### config.mk
export PLATFORM = asap7
export DESIGN_NAME = mem_stage_flat
export DESIGN_NICKNAME = d
export VERILOG_FILES = /design/src/rtl/mem_stage_if.sv /design/src/rtl/mem_stage.sv /design/src/flat_wrapper.sv
export SDC_FILE = /design/constraint.sdc
export NUM_CORES = 1
export LEC_CHECK = 0
export BUFFER_PORTS_ARGS = -buffer_cell BUFx2_ASAP7_75t_R
export CORE_MARGIN = 2
export CORE_UTILIZATION = 49
export CORNER = TC
export CTS_CLUSTER_SIZE = 14
export DETAILED_ROUTE_END_ITERATION = 7
export PLACE_DENSITY = 0.83
export SLEW_MARGIN = 10
export SYNTH_ARGS = -nofsm -noshare
export SYNTH_HDL_FRONTEND = slang
export SYNTH_SLANG_ARGS = --single-unit
export TNS_END_PERCENT = 20
### constraint.sdc
# times in ps, capacitances in fF
create_clock -name clk -period 350 [get_ports clk]
set_input_delay 70 -clock clk [delete_from_list [all_inputs] [get_ports clk]]
set_output_delay 70 -clock clk [all_outputs]
set_load 0.5 [all_outputs]
### src/rtl/mem_stage_if.sv
// Data-memory bus between the memory stage (master) and the data memory (slave).
// The request side follows a req/gnt handshake, and the read side returns data with rvalid.
interface mem_stage_if #(
   parameter int ADDR_WIDTH = 32,
   parameter int DATA_WIDTH = 32
);
   logic                      dmem_req;
   logic                      dmem_we;
   logic [ADDR_WIDTH-1:0]     dmem_addr;
   logic [DATA_WIDTH/8-1:0]   dmem_be;
   logic [DATA_WIDTH-1:0]     dmem_wdata;
   logic                      dmem_gnt;
   logic                      dmem_rvalid;
   logic [DATA_WIDTH-1:0]     dmem_rdata;

   modport master (
      output dmem_req, dmem_we, dmem_addr, dmem_be, dmem_wdata,
      input  dmem_gnt, dmem_rvalid, dmem_rdata
   );

   modport slave (
      input  dmem_req, dmem_we, dmem_addr, dmem_be, dmem_wdata,
      output dmem_gnt, dmem_rvalid, dmem_rdata
   );
endinterface

### src/rtl/mem_stage.sv
// Memory stage: drives loads and stores onto the data-memory bus and holds the MEM/WB register.
// While an access is outstanding, stall freezes the upstream stages.
module mem_stage #(
   parameter int DATA_WIDTH = 32,
   parameter int ADDR_WIDTH = 32
) (
   input  logic                  clk,
   input  logic                  rst,
   input  logic                  in_valid,
   input  logic [DATA_WIDTH-1:0] opr_res,
   input  logic [DATA_WIDTH-1:0] opr_b,
   input  logic [4:0]            rd,
   input  logic [DATA_WIDTH-1:0] pc4,
   input  logic                  rf_en,
   input  logic                  dm_en,
   input  logic [1:0]            wb_sel,
   input  logic [2:0]            lsuop,
   mem_stage_if.master           dmem,
   output logic                  stall,
   output logic                  misalign,
   output logic                  wb_valid,
   output logic [4:0]            wb_rd,
   output logic                  wb_rf_en,
   output logic [DATA_WIDTH-1:0] wb_data
);
   typedef enum logic [1:0] {IDLE, REQ, WAIT} state_t;

   state_t                  state_reg, state_next;
   logic                    wb_valid_reg, wb_rf_en_reg, misalign_reg;
   logic [4:0]              wb_rd_reg;
   logic [DATA_WIDTH-1:0]   wb_data_reg, wb_data_next, load_data;
   logic [1:0]              a;
   logic                    is_store, is_load, is_mem, misaligned, mem_go;
   logic                    req, complete;
   logic [7:0]              rbyte [4];
   logic [15:0]             rhalf [2];

   assign a        = opr_res[1:0];
   assign is_store = dm_en;
   assign is_load  = ~dm_en & (wb_sel == 2'd2);
   assign is_mem   = in_valid & (is_store | is_load);
   assign mem_go   = is_mem & ~misaligned;

   always_comb begin
      case (lsuop[1:0])
         2'b00:   misaligned = 1'b0;
         2'b01:   misaligned = a[0];
         default: misaligned = (a != 2'b00);
      endcase
   end

   // State register
   always_ff @(posedge clk or posedge rst) begin
      if (rst) state_reg <= IDLE;
      else     state_reg <= state_next;
   end

   // Next-state logic
   always_comb begin
      state_next = state_reg;
      case (state_reg)
         IDLE: begin
            if (mem_go) begin
               if (!dmem.dmem_gnt) state_next = REQ;
               else if (is_load)   state_next = WAIT;
            end
         end
         REQ:     if (dmem.dmem_gnt)    state_next = is_load ? WAIT : IDLE;
         WAIT:    if (dmem.dmem_rvalid) state_next = IDLE;
         default: state_next = IDLE;
      endcase
   end

   // Output logic; misaligned and non-memory ops complete straight from IDLE
   always_comb begin
      req      = 1'b0;
      complete = 1'b0;
      case (state_reg)
         IDLE: begin
            req      = mem_go;
            complete = in_valid & (~mem_go | (is_store & dmem.dmem_gnt));
         end
         REQ: begin
            req      = 1'b1;
            complete = is_store & dmem.dmem_gnt;
         end
         WAIT:    complete = dmem.dmem_rvalid;
         default: ;
      endcase
   end

   // The completing cycle releases the pipeline, so it never stalls
   assign stall         = ~rst & ~complete & ((state_reg != IDLE) | mem_go);
   assign dmem.dmem_req  = req & ~rst;
   assign dmem.dmem_we   = is_store;
   assign dmem.dmem_addr = {opr_res[ADDR_WIDTH-1:2], 2'b00};

   always_comb begin
      case (lsuop[1:0])
         2'b00: begin
            dmem.dmem_be    = 4'b0001 << a;
            dmem.dmem_wdata = {4{opr_b[7:0]}};
         end
         2'b01: begin
            dmem.dmem_be    = 4'b0011 << a;
            dmem.dmem_wdata = {2{opr_b[15:0]}};
         end
         default: begin
            dmem.dmem_be    = 4'hF;
            dmem.dmem_wdata = opr_b;
         end
      endcase
   end

   genvar gi;
   generate
      for (gi = 0; gi < 4; gi++) begin : g_byte
         assign rbyte[gi] = dmem.dmem_rdata[8*gi +: 8];
      end
      for (gi = 0; gi < 2; gi++) begin : g_half
         assign rhalf[gi] = dmem.dmem_rdata[16*gi +: 16];
      end
   endgenerate

   always_comb begin
      case (lsuop)
         3'b000:  load_data = {{24{rbyte[a][7]}}, rbyte[a]};
         3'b100:  load_data = {24'd0, rbyte[a]};
         3'b001:  load_data = {{16{rhalf[a[1]][15]}}, rhalf[a[1]]};
         3'b101:  load_data = {16'd0, rhalf[a[1]]};
         default: load_data = dmem.dmem_rdata;
      endcase
   end

   always_comb begin
      case (wb_sel)
         2'd1:    wb_data_next = pc4;
         2'd2:    wb_data_next = load_data;
         default: wb_data_next = opr_res;
      endcase
   end

   always_ff @(posedge clk or posedge rst) begin
      if (rst) begin
         wb_valid_reg <= 1'b0;
         wb_rd_reg    <= '0;
         wb_rf_en_reg <= 1'b0;
         wb_data_reg  <= '0;
         misalign_reg <= 1'b0;
      end else begin
         wb_valid_reg <= complete;
         misalign_reg <= complete & is_mem & misaligned;
         if (complete) begin
            wb_rd_reg    <= rd;
            wb_rf_en_reg <= rf_en & ~(is_mem & misaligned);
            wb_data_reg  <= wb_data_next;
         end
      end
   end

   assign wb_valid = wb_valid_reg;
   assign wb_rd    = wb_rd_reg;
   assign wb_rf_en = wb_rf_en_reg;
   assign wb_data  = wb_data_reg;
   assign misalign = misalign_reg;
endmodule
### src/flat_wrapper.sv
// flat-port wrapper written by rule: the top's interface ports become plain ports
module mem_stage_flat 
#(
   parameter int DATA_WIDTH = 32,
   parameter int ADDR_WIDTH = 32
)
  (clk, rst, in_valid, opr_res, opr_b, rd, pc4, rf_en, dm_en, wb_sel, lsuop, stall, misalign, wb_valid, wb_rd, wb_rf_en, wb_data, dmem_dmem_req, dmem_dmem_we, dmem_dmem_addr, dmem_dmem_be, dmem_dmem_wdata, dmem_dmem_gnt, dmem_dmem_rvalid, dmem_dmem_rdata);
  mem_stage_if #(.ADDR_WIDTH(ADDR_WIDTH), .DATA_WIDTH(DATA_WIDTH)) dmem_i ();
  input  logic clk;
  input  logic rst;
  input  logic in_valid;
  input  logic [DATA_WIDTH-1:0] opr_res;
  input  logic [DATA_WIDTH-1:0] opr_b;
  input  logic [4:0] rd;
  input  logic [DATA_WIDTH-1:0] pc4;
  input  logic rf_en;
  input  logic dm_en;
  input  logic [1:0] wb_sel;
  input  logic [2:0] lsuop;
  output logic stall;
  output logic misalign;
  output logic wb_valid;
  output logic [4:0] wb_rd;
  output logic wb_rf_en;
  output logic [DATA_WIDTH-1:0] wb_data;
  output wire logic [$bits(dmem_i.dmem_req)-1:0] dmem_dmem_req;
  output wire logic [$bits(dmem_i.dmem_we)-1:0] dmem_dmem_we;
  output wire logic [$bits(dmem_i.dmem_addr)-1:0] dmem_dmem_addr;
  output wire logic [$bits(dmem_i.dmem_be)-1:0] dmem_dmem_be;
  output wire logic [$bits(dmem_i.dmem_wdata)-1:0] dmem_dmem_wdata;
  input wire logic [$bits(dmem_i.dmem_gnt)-1:0] dmem_dmem_gnt;
  input wire logic [$bits(dmem_i.dmem_rvalid)-1:0] dmem_dmem_rvalid;
  input wire logic [$bits(dmem_i.dmem_rdata)-1:0] dmem_dmem_rdata;
  assign dmem_dmem_req = dmem_i.dmem_req;
  assign dmem_dmem_we = dmem_i.dmem_we;
  assign dmem_dmem_addr = dmem_i.dmem_addr;
  assign dmem_dmem_be = dmem_i.dmem_be;
  assign dmem_dmem_wdata = dmem_i.dmem_wdata;
  assign dmem_i.dmem_gnt = dmem_dmem_gnt;
  assign dmem_i.dmem_rvalid = dmem_dmem_rvalid;
  assign dmem_i.dmem_rdata = dmem_dmem_rdata;
  mem_stage #(.DATA_WIDTH(DATA_WIDTH), .ADDR_WIDTH(ADDR_WIDTH)) u_core (.clk(clk), .rst(rst), .in_valid(in_valid), .opr_res(opr_res), .opr_b(opr_b), .rd(rd), .pc4(pc4), .rf_en(rf_en), .dm_en(dm_en), .wb_sel(wb_sel), .lsuop(lsuop), .dmem(dmem_i), .stall(stall), .misalign(misalign), .wb_valid(wb_valid), .wb_rd(wb_rd), .wb_rf_en(wb_rf_en), .wb_data(wb_data));
endmodule
==> flow_summary.toml, run 1 <==
[critical_path]
reg2regPathDepth = 7
worst-endpoint-required_ps = 280
ff2ff_setup_slack_ps = 20
reg2reg_from = "u_core.state_reg[1]"
critPathLaunchType = "flop"
worstPathMaxFanout = 4
crit_arrival_ps = 275
timing.rr.end = "u_core.wb_data[4]"
cp-startpoint = "u_core.state_reg[1]"
worst_setup_path_end_kind = "primary output"
setup.worst_path.class = "reg -> out"

[floorplan]
io-pin-count = 256
die_area_um2 = 247
floorplan.die.width_um = 15.7
die_h_um = 15.7
initial_core_util_pct = 50.9
rows = 42
core_area_um2 = 132

[synth]
yosys_warnings = 1
ys_ff_latch = 42
yosys.area_share.simple_pct = 19.7
synth_xor_area_share_pct = 0
synthesis.area_um2 = 67.3
synth.yosys.seq_area_share_pct = 23.7
largest_family_of_logic_cells_by_synthesized_area = "compound AO/OA/AOI/OAI gates"
number_of_library_cell_types_mapped_by_synthesis = 26
synth_compound_gate_area_share_pct = 42.9
synthCells = 574
synthesis.area_per_instance_um2 = 0.117
post_synth_fa_ha_maj_area_fraction_pct = 0

[layout]
largest_register_ff_count = 32
multi_input_comb_area_um2 = 42.1
areaGrowthSynthToFinish_pct = 28.7
final_cell_area_um2 = 86.6
count_of_filler_cells_inserted_in_the_layout = 717
antennaDiodeCount = 0
fin_nets = 958
sequential_cell_area_um2 = 15.9
share_of_layout_cells_above_drive_strength_1_pct = 57.0
finish.cell_count_without_fillers = 898

[clock_network]
cts_hold_buf = 0
ctsHtreeMaxLevel = 2
cts-root-buf = "BUFx4_ASAP7_75t_R"
clkLatencyLatePin_ps = 57
clock-sinks = 42
clk_pin_slew_worst_paths_ps = 25
cts-buffers-inserted = 5
tritoncts = "done"
cts-root-to-sink-buffers = 2
ctsResizeCount = 0

[routing]
route.vias.total = 6553
remaining_drc_errors = 0
m4_length_um = 416
drt.antenna.violating_nets = 0
vias_per_cell = 7.30
drt_wl_total_mm = 2.27
firstDrtPassIters = 4
routed-wl-m3_um = 973
detail_route.wirelength.m2_um = 690
drt-wirelength-per-cell_um = 2.53
drt-initial-drc-count = 149

[timing]
finalMaxSlewViolations = 0
final_cycle_share_pct = 98.4
max-slew-margin-rel_pct = 61.3
final_hold_viol_count = 0
worstMarginPinSlew_ps = 124
achievable_freq_ghz = 2.90
setup_viol_count_final = 0
worst_clock_skew_ps = 3.45
layout_min_cycle_time_ps = 345

[power_and_ir_drop]
switching_share_pct = 34.3
pwr-share-clk_pct = 17.6
internal_power_uw = 361
leakage_uw = 0.0653
max-vdd-ir-drop_uv = 2580
sequentialPowerShare_pct = 31.7
power.switching_uw = 189
power.combinational.fraction_pct = 50.7
power-per-cell-area_nw_per_um2 = 6340

[placement]
placed_area_um2 = 85.2
io_buffer_count = 253
gp_congestion = 0.598
total_half_perimeter_wirelength_after_legalization_and_detailed_placement_mm = 1.89
post-place-cells = 885

[job]
cap_viol_max_count = 0

[worst_hold_path]
holdCritPathClass = "in -> async"

[global_routing]
grt-ovfl-total = 0
global_route_wire_length_before_repair_mm = 3.33
grt_start_max_net_pins = 40
grtUsageTotal_pct = 10.6
first_global_vias = 6076

[outcome]
outcome = "complete, no violations"
==> worst max-delay path: stages, from the launching register on <==
cell and delay, ps:
DFFASRHQNx1_ASAP7_75t_R 70, BUFx3_ASAP7_75t_R 27, AND2x2_ASAP7_75t_R 19, OA211x2_ASAP7_75t_R 39, NOR2x1_ASAP7_75t_R 16, AND3x1_ASAP7_75t_R 26, BUFx2_ASAP7_75t_R 19
==> final cells by class <==
class | instances | area share (%)
multi-input cells | 386 | 48.6
repair buffers | 278 | 24.0
flip-flops and latches | 42 | 18.4
inverters | 56 | 2.85
well taps | 84 | 2.83
tie cells | 44 | 2.22
clock buffers | 8 | 1.11
==> routing by layer <==
layer,vias to the layer above,track usage [%]
M3,681,19.6
M7,-,0
M5,4,5.10
M2,3312,20.3
M4,151,7.37
M1,2403,-
M6,2,0
==> what timing repair did <==
item | CTS | global route
setup buffers | 3 | 2
setup endpoints to repair | 1 | 1
pin swaps | 0 | 1
==> cells by family after synthesis <==
logic type             Yosys count
AO/OA/AOI/OAI                  236
AND/OR/NAND/NOR                150
buffers and inverters          144
flip-flops                      42
other                            2
==> power by group through the flow <==
| stage | logic (µW) | registers [µW] | clock network [µW] |
|---|---|---|---|
| after global routing | 292 | 175 | 101 |
| after global placement | 271 | 177 | 0 |
| after detailed placement | 276 | 178 | 0 |
| after floorplan | 179 | 176 | 0 |
| final | 278 | 174 | 96.8 |
| after CTS | 278 | 174 | 96.9 |
==> synth_stat cells, drive strengths merged <==
| cell | n | area (µm²) |
|---|---|---|
| AO32 | 3 | 0.350 |
| AO31 | 9 | 2.10 |
| AND3 | 19 | 1.66 |
| NOR2 | 4 | 0.350 |
| OAI21 | 10 | 1.17 |
| AND2 | 98 | 8.57 |
| TIEHI | 1 | 0.0437 |
| AOI22 | 20 | 2.92 |
| AND4 | 2 | 0.204 |
| INV | 56 | 2.45 |
| BUF | 88 | 6.77 |
| TIELO | 1 | 0.0437 |
| OA21 | 47 | 4.80 |
| OR3 | 9 | 0.787 |
| AO22 | 40 | 5.26 |
| AO221 | 16 | 2.33 |
| OA211 | 4 | 0.467 |
| OR2 | 4 | 0.350 |
| OA31 | 14 | 3.06 |
| NAND2 | 13 | 1.14 |
| AO21 | 73 | 6.39 |
| DFFASRHQN | 42 | 15.9 |
| NOR3 | 1 | 0.160 |
==> layout by cell type, fill, tap and decap left out, types with 2 or more instances in the layout <==
master | Yosys | final
OR3x1_ASAP7_75t_R | 9 | 9
AO22x1_ASAP7_75t_R | 39 | 39
BUFx6f_ASAP7_75t_R | 4 | 3
AOI22x1_ASAP7_75t_R | 20 | 20
AO21x1_ASAP7_75t_R | 73 | 73
AO32x1_ASAP7_75t_R | 3 | 3
NOR2x1_ASAP7_75t_R | 4 | 4
TIELOx1_ASAP7_75t_R | 1 | 2
TIEHIx1_ASAP7_75t_R | 1 | 42
INVx1_ASAP7_75t_R | 56 | 55
NAND2x1_ASAP7_75t_R | 13 | 13
AO221x1_ASAP7_75t_R | 16 | 16
OA211x2_ASAP7_75t_R | 4 | 4
AND3x1_ASAP7_75t_R | 19 | 19
DFFASRHQNx1_ASAP7_75t_R | 42 | 42
OA21x2_ASAP7_75t_R | 47 | 47
AO31x2_ASAP7_75t_R | 9 | 9
BUFx3_ASAP7_75t_R | 4 | 22
OA31x2_ASAP7_75t_R | 14 | 14
AND4x1_ASAP7_75t_R | 2 | 2
AND2x2_ASAP7_75t_R | 98 | 98
OAI21x1_ASAP7_75t_R | 10 | 10
BUFx2_ASAP7_75t_R | 80 | 254
OR2x2_ASAP7_75t_R | 4 | 4
BUFx4_ASAP7_75t_R | 0 | 5
==> per-stage QoR <==
step	hold slack [ps]	utilization (%)	setup slack [ps]	setup TNS (ps)	power (µW)
2_1_floorplan	55.2	-	14.4	0	355
3_3_place_gp	57.1	64.4	10.9	0	449
3_5_place_dp	58.1	64.4	7.02	0	453
4_1_cts	20.9	65.3	2.04	0	549
5_1_grt	21.1	65.5	-2.19	-2.19	569
6_report	19.9	65.5	5.46	0	549
==> worst max-delay path by stage <==
| stage | depth (start not counted) | to |
|---|---|---|
| finish | 6 | stall |
| global route | 6 | stall |
| CTS | 5 | stall |
| detailed placement | 7 | u_core.wb_data[2] |
| global placement | 7 | u_core.wb_data[2] |
| floorplan | 2 | dmem_dmem_req |
(Power assumes the default switching activity.)
==> run 2, diff against run 1 <==
==> constraint.sdc (replaced) <==
# times in ps, capacitances in fF
create_clock -name clk -period 410 [get_ports clk]
set_input_delay 82 -clock clk [delete_from_list [all_inputs] [get_ports clk]]
set_output_delay 82 -clock clk [all_outputs]
set_load 0.5 [all_outputs]
==> flow_summary.toml, run 2 (synthesized netlist as in run 1, its figures left out) <==
[routing]
drt-initial-drc-count = 171
remaining_drc_errors = 0
firstDrtPassIters = 4
drt.antenna.violating_nets = 0
drt-wirelength-per-cell_um = 2.54
vias_per_cell = 7.37
drt_wl_total_mm = 2.25
route.vias.total = 6542

[outcome]
outcome = "complete, no violations"

[timing]
worst_clock_skew_ps = 2.85
finalMaxSlewViolations = 0
max-slew-margin-rel_pct = 60.4
final_hold_viol_count = 0
final.setup.tns_ps = 0
final_cycle_share_pct = 93.0
layout_min_cycle_time_ps = 381
hold_ws_ps = 30.8
worstMarginPinSlew_ps = 127
achievable_freq_ghz = 2.62
rsz0062_at_grt = "no"
setup_viol_count_final = 0

[floorplan]
die_h_um = 15.7
initial_core_util_pct = 50.9
core_area_um2 = 132
floorplan.die.width_um = 15.7
io-pin-count = 256
rows = 42
die_area_um2 = 247

[global_routing]
grt-ovfl-total = 0
grtUsageTotal_pct = 10.6
grt_start_max_net_pins = 40
global_route_wire_length_before_repair_mm = 3.34
first_global_vias = 6105

[power_and_ir_drop]
power-per-cell-area_nw_per_um2 = 5330
max-vdd-ir-drop_uv = 1930
leakage_uw = 0.0633

[clock_network]
cts_setup_buffers = 0
cts-root-buf = "BUFx4_ASAP7_75t_R"
ctsHtreeMaxLevel = 2
clk_pin_slew_worst_paths_ps = 25
ctsResizeCount = 0
clock-sinks = 42
cts_hold_buf = 0
cts-buffers-inserted = 5
clkLatencyLatePin_ps = 57
tritoncts = "done"
cts-root-to-sink-buffers = 2

[layout]
mostFrequentLayoutCell = "BUFx2_ASAP7_75t_R"
share_of_layout_cells_above_drive_strength_1_pct = 56.5
antennaDiodeCount = 0
fin_nets = 948
areaGrowthSynthToFinish_pct = 26.9
largest_register_ff_count = 32
count_of_filler_cells_inserted_in_the_layout = 701
final_cell_mix = "253 x BUFx2_ASAP7_75t_R, 98 x AND2x2_ASAP7_75t_R, 73 x AO21x1_ASAP7_75t_R"

[critical_path]
crit_path_frequent_cell = "BUFx2_ASAP7_75t_R"
worst_setup_path_end_kind = "primary output"
setup.worst_path.class = "in -> out"
critical_path.n_buffers_inverters = 2
reg2reg_from = "u_core.state_reg[1]"
critPathLaunchType = "input port"
worst-endpoint-required_ps = 328
ff2ff_setup_slack_ps = 74
crit_slowest_cell = "OA211x2_ASAP7_75t_R"
timing.rr.end = "u_core.wb_data[2]"
crit_arrival_ps = 299
cp_top_family = "compound AO/OA/AOI/OAI gates"
reg2regPathDepth = 5
path_cells = "BUFx2, OR2x2, AO22x2, OA211x2, NOR2x1, AND3x1, BUFx2"
worstPathMaxFanout = 14
critical-path-max-stage-delay_ps = 55

[placement]
gp_congestion = 0.622
total_half_perimeter_wirelength_after_legalization_and_detailed_placement_mm = 1.87
io_buffer_count = 253

[job]
cap_viol_max_count = 0

[worst_hold_path]
holdCritPathClass = "in -> async"
run 2: cell count changes in the layout (fill, tap and decap cells not counted):
| cell | delta |
|---|---|
| BUFx10_ASAP7_75t_R | -1 |
| BUFx2_ASAP7_75t_R | -1 |
| BUFx3_ASAP7_75t_R | -7 |
| BUFx6f_ASAP7_75t_R | -3 |
| INVx3_ASAP7_75t_R | +2 |
run 2: power breakdown:
group | internal [µW] | switching (µW)
clock | 32.3 | 41.1
combinational | 125 | 108
sequential | 137 | 11.3
run 2: worst max-delay path by stage:
stage / start / to / slack [ps] / cells after the start
6_report: opr_res[0] / stall / 29 / 7
2_1_floorplan: rst / dmem_dmem_req / 50 / 2
3_5_place_dp: opr_res[0] / u_core.wb_data[2] / 15 / 7
5_1_grt: opr_res[0] / stall / 24 / 7
3_3_place_gp: opr_res[0] / u_core.wb_data[4] / 23 / 7
4_1_cts: opr_res[0] / stall / 32 / 7
run 2: routing by layer:
metal	track usage, %	wire length [µm]	vias to the layer above
M1	-	-	2383
M2	20.3	691	3378
M3	19.6	966	624
M4	7.07	401	153
M5	5.05	189	2
M6	0	0	2
M7	0.255	6	-
run 2: per-stage QoR:
stage / cells / power, µW / utilization [%] / instance area (µm²) / worst slack, ps
detailed placement: 880 / 385 / 63.9 / 84.6 / 14.5
global route: 888 / 472 / 64.6 / 85.4 / 23.6
floorplan: 616 / 303 / - / 69.1 / 50.4
CTS: 888 / 456 / 64.6 / 85.4 / 31.7
global placement: 880 / 382 / 63.9 / 84.6 / 22.7
finish: 888 / 455 / 64.6 / 85.4 / 28.8
run 2: cell type report:
type	instances	area, µm²	share of cell area [%]
multi-input combinational	386	42.1	49.2
timing repair buffer	268	19.8	23.1
sequential	42	15.9	18.6
clock buffer	6	0.685	0.802
clock inverter	2	0.146	0.171
tap	84	2.45	2.87
tie	44	1.92	2.25
inverter	56	2.46	2.88
==> run 3, diff against run 2 <==
--- a/config.mk
+++ b/config.mk
@@ -12,6 +12,7 @@
 export CTS_CLUSTER_SIZE = 14
 export DETAILED_ROUTE_END_ITERATION = 7
 export PLACE_DENSITY = 0.83
+export RECOVER_POWER = 25
 export SLEW_MARGIN = 10
 export SYNTH_ARGS = -nofsm -noshare
 export SYNTH_HDL_FRONTEND = slang
==> constraint.sdc (replaced) <==
# times in ps, capacitances in fF
create_clock -name clk -period 428 [get_ports clk]
set_input_delay 85.6 -clock clk [delete_from_list [all_inputs] [get_ports clk]]
set_output_delay 85.6 -clock clk [all_outputs]
set_load 0.5 [all_outputs]
==> flow_summary.toml, run 3 (synthesized netlist as in run 1, its figures left out) <==
[floorplan]
die_area_um2 = 247
io-pin-count = 256
floorplan.die.width_um = 15.7
die_h_um = 15.7
core_area_um2 = 132
rows = 42
initial_core_util_pct = 50.9

[routing]
drt.antenna.violating_nets = 0
drt_wl_total_mm = 2.24
firstDrtPassIters = 4
remaining_drc_errors = 0
route.vias.total = 6441
drt-initial-drc-count = 159
drt-wirelength-per-cell_um = 2.52
vias_per_cell = 7.26

[power_and_ir_drop]
sequentialPowerShare_pct = 32.7
pwr-share-clk_pct = 16.1
switching_share_pct = 35.3
max-vdd-ir-drop_uv = 1820
power.switching_uw = 154
internal_power_uw = 282
post-layout-total-power_uw = 436
power-per-cell-area_nw_per_um2 = 5110
power.combinational.fraction_pct = 51.3
leakage_uw = 0.0631

[timing]
setup_viol_count_final = 0
max-slew-margin-rel_pct = 41.8
final.setup.tns_ps = 0
worst_clock_skew_ps = 3.82
final_cycle_share_pct = 85.8
rsz0062_at_grt = "no"
hold_ws_ps = 25.5
final_hold_viol_count = 0
layout_min_cycle_time_ps = 367
finalMaxSlewViolations = 0
achievable_freq_ghz = 2.72
worstMarginPinSlew_ps = 186

[critical_path]
ff2ff_setup_slack_ps = 100
worstPathMaxFanout = 6
setup.worst_path.class = "reg -> out"
reg2reg_from = "u_core.state_reg[0]"
worst-endpoint-required_ps = 342
critPathLaunchType = "flop"
crit_arrival_ps = 281
worst_setup_path_end_kind = "primary output"
timing.rr.end = "u_core.wb_data[29]"
reg2regPathDepth = 6

[clock_network]
cts_hold_buf = 0
clk_pin_slew_worst_paths_ps = 25
clock-sinks = 42
cts_setup_buffers = 0
clkLatencyLatePin_ps = 57
tritoncts = "done"
cts-root-buf = "BUFx4_ASAP7_75t_R"
cts-root-to-sink-buffers = 2
ctsResizeCount = 0
ctsHtreeMaxLevel = 2
cts-buffers-inserted = 5

[layout]
share_of_layout_cells_above_drive_strength_1_pct = 56.3
areaGrowthSynthToFinish_pct = 26.8
final_cell_area_um2 = 85.3
antennaDiodeCount = 0
mostFrequentLayoutCell = "BUFx2_ASAP7_75t_R"
largest_register_ff_count = 32
final_cell_mix = "254 x BUFx2_ASAP7_75t_R, 98 x AND2x2_ASAP7_75t_R, 73 x AO21x1_ASAP7_75t_R"
fin_nets = 947

[global_routing]
grtUsageTotal_pct = 10.5
global_route_wire_length_before_repair_mm = 3.32
grt-ovfl-total = 0
first_global_vias = 6009
grt_start_max_net_pins = 42

[outcome]
outcome = "complete, no violations"

[job]
cap_viol_max_count = 0

[placement]
total_half_perimeter_wirelength_after_legalization_and_detailed_placement_mm = 1.86
gp_congestion = 0.618
placed_area_um2 = 84.5
io_buffer_count = 253

[worst_hold_path]
holdCritPathClass = "in -> async"
[run 3: cell count changes in the layout (fill, tap and decap cells not counted)]
cell,delta
BUFx3_ASAP7_75t_R,-2
BUFx2_ASAP7_75t_R,+1
INVx2_ASAP7_75t_R,-1
INVx1_ASAP7_75t_R,+1
[run 3: power by group through the flow]
stage | Sequential (µW) | Combinational (µW) | Clock (µW)
2_1_floorplan | 144 | 146 | 0
3_3_place_gp | 145 | 220 | 0
3_5_place_dp | 145 | 223 | 0
4_1_cts | 142 | 224 | 70.3
5_1_grt | 144 | 235 | 73.9
6_report | 142 | 223 | 70.0
[run 3: layout make-up]
type | instances | area, µm²
sequential | 42 | 15.9
clock inverter | 2 | 0.146
inverter | 56 | 2.45
tap | 84 | 2.45
fill | 711 | 47.0
clock buffer | 6 | 0.685
multi-input combinational | 386 | 42.1
timing repair buffer | 267 | 19.7
tie | 44 | 1.92
[run 3: worst max-delay path by stage]
stage,start,to,slack [ps],cells past startpoint
after floorplan,rst,dmem_dmem_req,61,2
after global placement,opr_res[0],u_core.wb_data[19],57,7
after CTS,u_core.state_reg[1],stall,61,5
after global routing,u_core.state_reg[1],stall,50,5
final,u_core.state_reg[1],stall,61,5
after detailed placement,opr_res[0],u_core.wb_data[28],49,7
[run 3: per-layer routing]
metal  global-route usage [%]  wire [µm]  up-vias
M5                       4.69        177        0
M7                          0          0        -
M1                          -          -     2381
M2                       20.4        702     3304
M3                       19.8        951      633
M6                          0          0        0
M4                       7.20        406      123
[run 3: critical path, stage by stage, from the launching register on]
cell	delay (ps)
DFFASRHQNx1_ASAP7_75t_R	78
OA211x2_ASAP7_75t_R	50
AO32x1_ASAP7_75t_R	35
NOR2x1_ASAP7_75t_R	16
AND3x1_ASAP7_75t_R	26
BUFx2_ASAP7_75t_R	19
[run 3: per-stage QoR]
stage / utilization (%) / cells / setup WS, ps
6_report: 64.5 / 887 / 60.9
3_5_place_dp: 63.9 / 879 / 49.1
3_3_place_gp: 63.9 / 879 / 57.1
2_1_floorplan: - / 616 / 61.2
4_1_cts: 64.5 / 887 / 60.5
5_1_grt: 64.5 / 887 / 50.5
